**src/rtl/order_book_v1.sv**
```systemverilog
// Bid-side limit order book: keeps the DEPTH best price levels sorted highest-first.
// Latency: an accepted update is visible on the outputs one cycle after presentation.
// Backpressure: none; every valid update is consumed on the edge it is presented.
module order_book_v1 #(
    parameter int DEPTH = 10,
    parameter int PW    = 32,
    parameter int QW    = 32
) (
    input  logic                         clk,
    input  logic                         rst,
    input  logic [PW+QW-1:0]             slave_tdata,
    input  logic                         slave_tvalid,
    output logic [DEPTH-1:0][PW-1:0]     bidprices_out,
    output logic [DEPTH-1:0][QW-1:0]     bidquantities_out
);

    logic [PW-1:0]               upd_price;
    logic [QW-1:0]               upd_qty;

    logic [DEPTH-1:0][PW-1:0]    price_q;
    logic [DEPTH-1:0][PW-1:0]    price_d;
    logic [DEPTH-1:0][QW-1:0]    qty_q;
    logic [DEPTH-1:0][QW-1:0]    qty_d;

    // Neighbour views of the book: *_up[i] is level i+1, *_dn[i] is level i-1,
    // with zero (an empty level) shifted in at the ends.
    logic [DEPTH-1:0][PW-1:0]    price_up;
    logic [DEPTH-1:0][PW-1:0]    price_dn;
    logic [DEPTH-1:0][QW-1:0]    qty_up;
    logic [DEPTH-1:0][QW-1:0]    qty_dn;

    logic [DEPTH-1:0]            lvl_vld;
    logic [DEPTH-1:0]            eq_vec;
    logic [DEPTH-1:0]            gt_vec;
    logic [DEPTH-1:0]            gt_prev;
    logic                        hit;
    logic                        past_hit;
    logic [QW:0]                 qty_sum;

    assign upd_price = slave_tdata[PW+QW-1:QW];
    assign upd_qty   = slave_tdata[QW-1:0];

    assign price_up  = {PW'(0), price_q[DEPTH-1:1]};
    assign qty_up    = {QW'(0), qty_q[DEPTH-1:1]};
    assign price_dn  = {price_q[DEPTH-2:0], PW'(0)};
    assign qty_dn    = {qty_q[DEPTH-2:0], QW'(0)};

    // Per-level compare vectors; empty levels (price 0) lose every greater-than test,
    // so the greater-than vector is a thermometer whose first set bit is the insert slot.
    always_comb begin
        for (int i = 0; i < DEPTH; i++) begin
            lvl_vld[i] = (price_q[i] != '0);
            eq_vec[i]  = lvl_vld[i] && (price_q[i] == upd_price);
            gt_vec[i]  = (upd_price > price_q[i]);
        end
        gt_prev = {gt_vec[DEPTH-2:0], 1'b0};
        hit     = |eq_vec;
    end

    // Single-cycle book update: aggregate, delete-and-close-gap, or insert-and-shift.
    always_comb begin
        price_d  = price_q;
        qty_d    = qty_q;
        past_hit = 1'b0;
        qty_sum  = '0;
        if (slave_tvalid && (upd_price != '0)) begin
            if (hit) begin
                if (upd_qty != '0) begin
                    for (int i = 0; i < DEPTH; i++) begin
                        if (eq_vec[i]) begin
                            qty_sum  = {1'b0, qty_q[i]} + {1'b0, upd_qty};
                            qty_d[i] = qty_sum[QW] ? {QW{1'b1}} : qty_sum[QW-1:0];
                        end
                    end
                end else begin
                    for (int i = 0; i < DEPTH; i++) begin
                        past_hit = past_hit | eq_vec[i];
                        if (past_hit) begin
                            price_d[i] = price_up[i];
                            qty_d[i]   = qty_up[i];
                        end
                    end
                end
            end else if (upd_qty != '0) begin
                // A fully-populated book with a price below every level has no set
                // bit in gt_vec, so nothing changes.
                for (int i = 0; i < DEPTH; i++) begin
                    if (gt_vec[i] && !gt_prev[i]) begin
                        price_d[i] = upd_price;
                        qty_d[i]   = upd_qty;
                    end else if (gt_vec[i]) begin
                        price_d[i] = price_dn[i];
                        qty_d[i]   = qty_dn[i];
                    end
                end
            end
        end
    end

    // Book registers; reset empties every level immediately.
    always_ff @(posedge clk or negedge rst) begin
        if (!rst) begin
            price_q <= '0;
            qty_q   <= '0;
        end else begin
            price_q <= price_d;
            qty_q   <= qty_d;
        end
    end

    assign bidprices_out     = price_q;
    assign bidquantities_out = qty_q;

endmodule

```
**config.mk**
```make
export PLATFORM = asap7
export DESIGN_NAME = order_book_v1
export DESIGN_NICKNAME = d
export VERILOG_FILES = /design/src/rtl/order_book_v1.sv
export SDC_FILE = /design/constraint.sdc
export NUM_CORES = 2
export LEC_CHECK = 0
export BUFFER_PORTS_ARGS = -buffer_cell BUFx3_ASAP7_75t_R
export CORE_UTILIZATION = 45
export CORNER = TC
export CTS_BUF_LIST = BUFx2_ASAP7_75t_R BUFx4_ASAP7_75t_R BUFx8_ASAP7_75t_R
export CTS_CLUSTER_SIZE = 25
export DETAILED_ROUTE_END_ITERATION = 10
export PLACE_DENSITY = 0.69
export SLEW_MARGIN = 25
export SYNTH_ARGS = -nofsm -noshare
export SYNTH_HDL_FRONTEND = slang
export SYNTH_SLANG_ARGS = --single-unit
```
**constraint.sdc**
```tcl
# times in ps, capacitances in fF
create_clock -name clk -period 833 [get_ports clk]
set_clock_uncertainty 15 [all_clocks]
set_input_delay 166.6 -clock clk [delete_from_list [all_inputs] [get_ports clk]]
set_output_delay 166.6 -clock clk [all_outputs]
set_load 3 [all_outputs]
```
**asap7_excerpts/config.mk**
```make
# Some lines of asap7/config.mk
# A value set with ?= is a default, which the design's own settings replace.
export DONT_USE_CELLS          = *x1p*_ASAP7* *xp*_ASAP7*
export DONT_USE_CELLS          += SDF* ICG*
export IO_PLACER_H             ?= M4
export IO_PLACER_V             ?= M5
export PLACE_DENSITY ?= 0.60
export MIN_ROUTING_LAYER       ?= M2
export MIN_CLK_ROUTING_LAYER   ?= M4
export MAX_ROUTING_LAYER       ?= M7
```
**asap7_excerpts/tech.lef**
```lef
# Some lines of asap7/lef/asap7_tech_1x_201209.lef
LAYER M2
  TYPE ROUTING ;
  DIRECTION HORIZONTAL ;
  WIDTH 0.018 ;
  PITCH 0.045 0.036 ;
END M2
LAYER M3
  TYPE ROUTING ;
  DIRECTION VERTICAL ;
  PITCH 0.036 ;
  WIDTH 0.018 ;
END M3
LAYER M4
  TYPE ROUTING ;
  DIRECTION HORIZONTAL ;
  PITCH 0.048 ;
  WIDTH 0.024 ;
END M4
LAYER M5
  TYPE ROUTING ;
  DIRECTION VERTICAL ;
  PITCH 0.048 ;
  WIDTH 0.024 ;
END M5
LAYER M6
  TYPE ROUTING ;
  DIRECTION HORIZONTAL ;
  PITCH 0.064 ;
  WIDTH 0.032 ;
END M6
LAYER M7
  TYPE ROUTING ;
  DIRECTION VERTICAL ;
  PITCH 0.064 ;
  WIDTH 0.032 ;
  TYPE ROUTING ;
  DIRECTION VERTICAL ;
END M7
# Some lines of asap7/lef/asap7sc7p5t_28_R_1x_220121a.lef
SITE asap7sc7p5t
  CLASS CORE ;
  SIZE 0.054 BY 0.270 ;
END asap7sc7p5t
```
**asap7_excerpts/setRC.tcl**
```tcl
# Some lines of asap7/setRC.tcl
# kohm/um and fF/um, for estimates until the routed wires are extracted.
set_layer_rc -layer M2 -resistance 4.62311E-02 -capacitance 1.84542E-01
set_layer_rc -layer M3 -resistance 3.63251E-02 -capacitance 1.53955E-01
set_layer_rc -layer M4 -resistance 2.03083E-02 -capacitance 1.89434E-01
set_layer_rc -layer M5 -resistance 1.93005E-02 -capacitance 1.71593E-01
set_layer_rc -layer M6 -resistance 1.18619E-02 -capacitance 1.76146E-01
set_layer_rc -layer M7 -resistance 1.25311E-02 -capacitance 1.47030E-01
set_wire_rc -signal -resistance 3.23151E-02 -capacitance 1.73323E-01
set_wire_rc -clock -resistance 5.13971E-02 -capacitance 1.44549E-01
```
**asap7_excerpts/cells.lib**
```liberty
/* An excerpt, not the whole library; the values are those that the flow read. Cells: for some kinds
   of gate, the type with the most instances after synthesis. Some cells of the worst setup path
   after synthesis are included. Some of that path's arcs have their delay table, in full. Where
   several tables fit an arc's edges, the slowest sets its delay; tables that set no delay on this
   path are left out. Further tables are examples, with their first few index points only. All files
   have the units and conditions of the first. Other cells, attributes and tables are omitted. */
/* asap7/lib/NLDM/asap7sc7p5t_AO_RVT_TT_nldm_211120.lib.gz */
library (asap7sc7p5t_AO_RVT_TT_nldm_211120) {
  delay_model : table_lookup;
  capacitive_load_unit (1,ff);
  leakage_power_unit : "1pW";
  time_unit : "1ps";
  voltage_unit : "1V";
  nom_temperature : 25;
  nom_voltage : 0.7;
  operating_conditions (PVT_0P7V_25C) {
    process : 1;
    temperature : 25;
    voltage : 0.7;
  }
  lu_table_template (delay_template_7x7_x1) {
    variable_1 : input_net_transition;
    variable_2 : total_output_net_capacitance;
  }
  power_lut_template (power_template_7x7_x1) {
    variable_1 : input_transition_time;
    variable_2 : total_output_net_capacitance;
  }
  cell (AO21x1_ASAP7_75t_R) {
    area : 0.08748;
    leakage_power () {
      value : 121.333;
    }
    pin (Y) {
      direction : output;
      function : "(A1 * A2) + (B)";
      internal_power () {
        related_pin : "B";
        when : "(!A1 * !A2)";
        rise_power (power_template_7x7_x1) {
          index_1 ("5, 10, 20");
          index_2 ("0.72, 1.44, 2.88");
          values ( \
            "0.101072, 0.105126, 0.108445", \
            "0.096912, 0.100737, 0.104178", \
            "0.092836, 0.0960597, 0.100402" \
          );
        }
      }
    }
    pin (A1) {
      direction : input;
      capacitance : 0.556025;
    }
    pin (A2) {
      direction : input;
      capacitance : 0.57002;
    }
    pin (B) {
      direction : input;
      capacitance : 0.570737;
    }
  }
  cell (AO221x1_ASAP7_75t_R) {
    area : 0.1458;
    pin (Y) {
      direction : output;
      function : "(A1 * A2) + (B1 * B2) + (C)";
      timing () {
        related_pin : "B2";
        timing_sense : positive_unate;
        timing_type : combinational;
        when : "(A1 * !A2 * B1 * !C)";
        cell_fall (delay_template_7x7_x1) {
          index_1 ("5, 10, 20, 40, 80, 160, 320");
          index_2 ("0.72, 1.44, 2.88, 5.76, 11.52, 23.04, 46.08");
          values ( \
            "27.4815, 31.0842, 37.031, 47.3504, 66.5063, 103.988, 178.705", \
            "28.7274, 32.323, 38.2752, 48.5892, 67.7418, 105.237, 179.954", \
            "31.5795, 35.1808, 41.1322, 51.4441, 70.6053, 108.109, 182.826", \
            "37.4511, 41.0643, 47.0071, 57.3157, 76.4783, 113.978, 188.697", \
            "46.1815, 49.9456, 56.0255, 66.5687, 85.921, 123.458, 198.176", \
            "58.1104, 62.0602, 68.2256, 78.9749, 98.3479, 136.295, 211.041", \
            "74.079, 78.5137, 85.2404, 96.1473, 115.476, 153.167, 228.291" \
          );
        }
      }
    }
    pin (A1) {
      direction : input;
      capacitance : 0.47191;
    }
    pin (A2) {
      direction : input;
      capacitance : 0.437606;
    }
    pin (B1) {
      direction : input;
      capacitance : 0.517836;
    }
    pin (B2) {
      direction : input;
      capacitance : 0.484954;
    }
    pin (C) {
      direction : input;
      capacitance : 0.481658;
    }
  }
}
/* asap7/lib/NLDM/asap7sc7p5t_INVBUF_RVT_TT_nldm_220122.lib.gz */
library (asap7sc7p5t_INVBUF_RVT_TT_nldm_211120) {
  lu_table_template (delay_template_7x7_x1) {
    variable_1 : input_net_transition;
    variable_2 : total_output_net_capacitance;
  }
  power_lut_template (power_template_7x7_x1) {
    variable_1 : input_transition_time;
    variable_2 : total_output_net_capacitance;
  }
  cell (BUFx2_ASAP7_75t_R) {
    area : 0.0729;
    leakage_power () {
      value : 136.426;
    }
    pin (Y) {
      direction : output;
      function : "A";
      internal_power () {
        related_pin : "A";
        rise_power (power_template_7x7_x1) {
          index_1 ("5, 10, 20");
          index_2 ("1.44, 2.88");
          values ( \
            "0.173793, 0.182104", \
            "0.170148, 0.177769", \
            "0.162561, 0.167426" \
          );
        }
      }
    }
    pin (A) {
      direction : input;
      capacitance : 0.534279;
    }
  }
  cell (INVx1_ASAP7_75t_R) {
    area : 0.04374;
    leakage_power () {
      value : 51.1588;
    }
    pin (Y) {
      direction : output;
      function : "!A";
      timing () {
        related_pin : "A";
        timing_sense : negative_unate;
        timing_type : combinational;
        cell_fall (delay_template_7x7_x1) {
          index_1 ("5, 10, 20, 40, 80, 160, 320");
          index_2 ("0.72, 1.44, 2.88, 5.76, 11.52, 23.04, 46.08");
          values ( \
            "6.00518, 8.39622, 13.0781, 22.4237, 41.1426, 78.379, 153.031", \
            "7.71302, 10.1596, 14.8368, 24.1492, 42.761, 80.0613, 154.617", \
            "10.1061, 13.3743, 18.4017, 27.697, 46.399, 83.5346, 158.105", \
            "13.269, 17.8226, 24.5832, 35.049, 53.655, 90.7296, 165.181", \
            "17.3575, 23.7179, 33.1966, 47.1425, 68.0362, 105.158, 179.514", \
            "22.5185, 31.2389, 44.3655, 63.7283, 92.1292, 134.491, 208.906", \
            "28.6074, 40.4989, 58.5851, 85.3283, 124.678, 182.428, 267.697" \
          );
        }
      }
    }
    pin (A) {
      direction : input;
      capacitance : 0.619928;
    }
  }
}
```
[The excerpt's cells in the synthesized netlist]
Cells by type
  AO21x1: count 1064, area 93.079 µm²
  INVx1: count 759, area 33.199 µm²
  BUFx2: count 750, area 54.675 µm²
  AO221x1: count 308, area 44.906 µm²
  other types (45): count 5958, area 852.172 µm²
  all cells: count 8839, area 1078.031 µm²

[Slew, load and delay along the worst setup path after synthesis]
No wires, ideal clock.
Start of the path
  kind: input-to-reg
  arrival at the input port: 166.6 ps
Arc by arc
  BUFx2: arc A to Y, edge in and out rise to rise, input slew 0.0 ps, fanout 7, load 4.70 fF, arc delay 22.5 ps
  INVx1: arc A to Y, edge in and out rise to fall, input slew 24.4 ps, fanout 17, load 21.92 fF, arc delay 81.5 ps
  FAx1: arc A to CON, edge in and out fall to rise, input slew 147.5 ps, fanout 2, load 1.58 fF, arc delay 55.6 ps
  INVx1: arc A to Y, edge in and out rise to fall, input slew 70.6 ps, fanout 1, load 1.49 fF, arc delay 22.7 ps
  FAx1: arc CI to CON, edge in and out fall to rise, input slew 25.6 ps, fanout 2, load 1.90 fF, arc delay 34.5 ps
  MAJx2: arc C to Y, edge in and out rise to rise, input slew 62.9 ps, fanout 2, load 1.10 fF, arc delay 33.9 ps
  OA211x2: arc A2 to Y, edge in and out rise to rise, input slew 12.4 ps, fanout 3, load 2.38 fF, arc delay 30.4 ps
  OA31x2: arc A1 to Y, edge in and out rise to rise, input slew 18.5 ps, fanout 1, load 0.50 fF, arc delay 29.1 ps
  OA31x2: arc B1 to Y, edge in and out rise to rise, input slew 9.6 ps, fanout 2, load 1.50 fF, arc delay 29.3 ps
  AO21x1: arc A1 to Y, edge in and out rise to rise, input slew 14.5 ps, fanout 5, load 3.70 fF, arc delay 31.5 ps
  AO31x2: arc A1 to Y, edge in and out rise to rise, input slew 36.1 ps, fanout 2, load 1.43 fF, arc delay 28.8 ps
  AO221x1: arc B2 to Y, edge in and out rise to rise, input slew 13.5 ps, fanout 4, load 3.02 fF, arc delay 35.6 ps
  XNOR2x2: arc B to Y, edge in and out rise to fall, input slew 32.6 ps, fanout 1, load 0.48 fF, arc delay 38.3 ps
  AO221x1: arc B2 to Y, edge in and out fall to fall, input slew 8.8 ps, fanout 1, load 0.39 fF, arc delay 26.8 ps
  OA211x2: arc B to Y, edge in and out fall to fall, input slew 10.1 ps, fanout 1, load 1.13 fF, arc delay 36.0 ps
  AOI21x1: arc B to Y, edge in and out fall to rise, input slew 14.5 ps, fanout 1, load 0.56 fF, arc delay 12.5 ps
End of the path
  arrival time: 715.5 ps
  data required time: 792.2 ps
  slack: 76.7 ps

==> impl_results.md <==
* Post-CTS Hold Buffers at 0
* Max_slew headroom at 0.184
* M3 wire length at around 19 mm
* Post-DP HPWL at 29.6 mm
* XOR/XNOR share of the synthesized area at 0.120
* Startpoint Class: input port
* Routed WL at between 30 and 40 mm
* Routed Antenna Nets at 0
* Largest net degree at the start of global routing at ~190
* Leak at just under 900 nW
* Peak VDD IR at between 5 and 6 mV
* Period utilization at 0.948
* Vias at between 90k and 100k
* Die span in y at just over 50 um
* Input/output buffers at between 700 and 800
* Largest family of logic cells by synthesized area: compound AO/OA/AOI/OAI gates
* Critical Path RT at 904 ps
* Cells after Synth at between 8k and 9k
* Slew Viols, Final at 0
* First-pass GRT wire length at about 53 mm
* Post-synth cell types at 49
* Wire length on M4 at about 6 mm
* Worst skew pair latency at roughly 110 ps
* PwrDens at 9680 nW/um2
* Post-synthesis simple-gate area fraction at 0.205
* Worst-Margin Slew at approximately 260 ps
* # Post-CTS Setup Buffers at 0
* WL M2 at roughly 11 mm
* Critical-path cell list: BUFx3 -> XNOR2x2 -> OR4x1 -> OR5x1 -> OR5x1 -> NAND2x1 -> NOR2x1 -> AND4x1 -> BUFx24 -> BUFx24 -> OA211x2 -> AO21x1 -> NAND2x1 -> OA21x2
* Vias in the first global route at a little over 80k
* Crit path time final at approximately 790 ps
* Die area at between 2000 and 3000 um2
* Post-synthesis adder-cell area fraction at 0.0357
* Sequential element share of the synthesized area at 0.225
* Clock sink count at 640
* TritonCTS buffer count at 91
* Placer Congestion at slightly below 0.7
* Area Growth Syn to Fin at 9.04%
* I/O pin total at 707
* Max stage delay on crit path at 99 ps
* Post_cts resized at 0
* Synthesized area at between 1000 and 1500 um2
* Post-synthesis register bit count at 640
* Std-Cell Rows at 180
* CP top delay family: simple AND/OR/NAND/NOR gates
* Status: completed
* Setup total negative slack at 0 ps
* Initial core utilization at 0.454
* RR Endpoint: bidprices_out[271]
* Mapped Avg Cell Area at 0.122 um2
* Clock root buffer master: BUFx8
* Worst reg2reg path depth at 13
* Crit path from: slave_tdata[55]
* Share of post-route cells with drive strength above 1 at 0.401
* Critical path fanouts, max at 123
* Unrepaired setup endpoints after global routing: false
* Overflow after GRT at 0
* Hold Vio Cnt, Final at 0
* Clock buffer depth at 3
* Tot GR Track Use at 0.169
* CTS tree: done
* Drt pass-1 iters at 5
* Post-synthesis compound-gate area fraction at 0.329
* DRC at 0
* Worst setup path class: in -> reg
* Critical Path End Type: register
* Final Hold Slack at ~45 ps
* Max cap viols at 0
* Reg clk slew, reported paths at 15 ps
* Critical-path top delay cell: OA211x2
* Flop2flop setup slack at ~60 ps
* Critical Path AT at around 860 ps
* DRT iter0 DRCs at roughly 3.1k
* Setup violators final at 0
* Via density per instance at 9.37
* Core Footprint at between 2000 and 2500 um2
* RR Startpoint: bidprices_out[190]
* Synthesis Warnings at 1
* Layout net count at just under 10k
* Die width at between 50 and 60 um
* Synth Flop Type: DFFASRHQNx1
* Total power at 11.4 mW
* HP Class: in -> async
* Post-synth ARST share at 1.00
* Diode count at 0
* Buffers & Inverters on Critical Path at 3
* H-tree lvl count at 3
* Post-DR wirelength/cell at 3.76 um
* Peak Freq at about 1300 MHz
[metrics by stage]
step	setup slack (ps)	utilization	std cells	area [um2]
6_report	43.6	0.495	10300	1180
5_1_grt	53.4	0.495	10300	1180
4_1_cts	147	0.494	10200	1170
3_5_place_dp	25.0	0.484	10100	1150
3_3_place_gp	39.9	0.484	10100	1150
2_1_floorplan	76.7	-	9478	1110
[registers in the layout, summed over array words and instances, names as in the netlist]
| name | count |
|---|---|
| bidprices_out | 320 |
| bidquantities_out | 320 |
[placed cells by master (no fill, tap or decap), drive strengths merged, types with 21 or more instances in the layout]
cell and count:
AND2 484, AND3 239, AND4 130, AND5 59, AO21 1064, AO22 88, AO221 308, AOI21 246
AOI211 89, AOI22 113, AOI221 34, BUF 1105, DFFASRHQN 640, INV 769, MAJ 264, NAND2 651
NOR2 429, OA21 452, OA211 580, OA22 21, OA222 23, OAI21 39, OR2 140, OR3 181
OR4 63, OR5 33, TIEHI 640, XNOR2 582, XOR2 221
[per-layer routing]
layer	vias to the layer above	part of all wire	global-route usage
M2	52800	0.29	0.346
M7	-	0.00070	0.000868
M4	1291	0.16	0.0611
M5	46	0.064	0.0669
M6	12	0.00060	0.0000704
M3	9534	0.49	0.352
M1	32400	-	-
[Yosys cell counts (all sizes together), types with 4 or more instances]
cell type  count  share of area
BUF          789          0.054
AO22          88          0.011
MAJ          264          0.032
XOR2         221          0.033
AO211          6         0.0013
OR5           33         0.0036
AND3         239          0.019
OA21         452          0.043
OR3          181          0.015
AND4         130          0.012
XNOR2        582          0.087
FA            19         0.0036
NOR3          12         0.0018
NOR2         429          0.035
AND2         484          0.039
NAND2        651          0.053
AO222          4        0.00065
OA22          21         0.0028
AND5          59         0.0064
OA211        580          0.063
OA31          19         0.0039
DFFASRHQN    640           0.23
AOI211        89          0.014
OA222         23         0.0037
OR4           63         0.0060
AO21        1064          0.086
AOI221        34         0.0064
OAI21         39         0.0042
OR2          140          0.011
OAI22         10         0.0014
AO31          10         0.0022
NAND3         17         0.0025
INV          760          0.031
AOI21        246          0.027
AOI22        113          0.015
AO221        308          0.042
AO32          18         0.0019
[worst register-to-register path, stage by stage (launching register included)]
cell         delay [ps]
DFFASRHQNx1          89
XNOR2x2              53
OR5x1                52
OR4x1                52
OR5x2                76
NAND2x1              26
NOR2x1               17
AND4x1               53
BUFx24               50
BUFx24               32
OA211x2             174
AO21x1               26
NAND2x1              12
OA21x2               25
[kinds of logic (layout without fill, tap and decap cells)]
family                     count (synthesis)  count (layout)
adders and majority gates                283             283
AOI/OAI and AO/OA                       3125            3125
DFF                                      640             640
buffers and inverters                   1549            1876
other                                      1             640
xor gates and xnor gates                 803             803
and+or+nand+nor                         2438            2438
[cell type report]
cell class | count | area (um2)
timing repair buffer | 961 | 91.7
fill | 12200 | 1200
sequential | 640 | 243
clock inverter | 11 | 1.30
tie | 640 | 28.0
multi-input combinational | 6649 | 744
inverter | 760 | 33.3
clock buffer | 144 | 21.6
tap | 451 | 13.2
[power by group]
group          switching [mW]  total, mW  internal, mW
combinational            3.96       8.01          4.05
sequential              0.914       2.49          1.58
clock                   0.387      0.874         0.487
total                    5.27       11.4          6.11
[how the worst max path moves through the flow]
stage | endpoint | slack [ps] | cells after the start
floorplan | bidquantities_out[119] | 77 | 16
detailed placement | bidprices_out[271] | 25 | 13
global route | bidprices_out[250] | 53 | 14
finish | bidprices_out[271] | 44 | 14
global placement | bidquantities_out[226] | 40 | 14
CTS | bidprices_out[271] | 147 | 13
(Power assumes the default switching activity.)
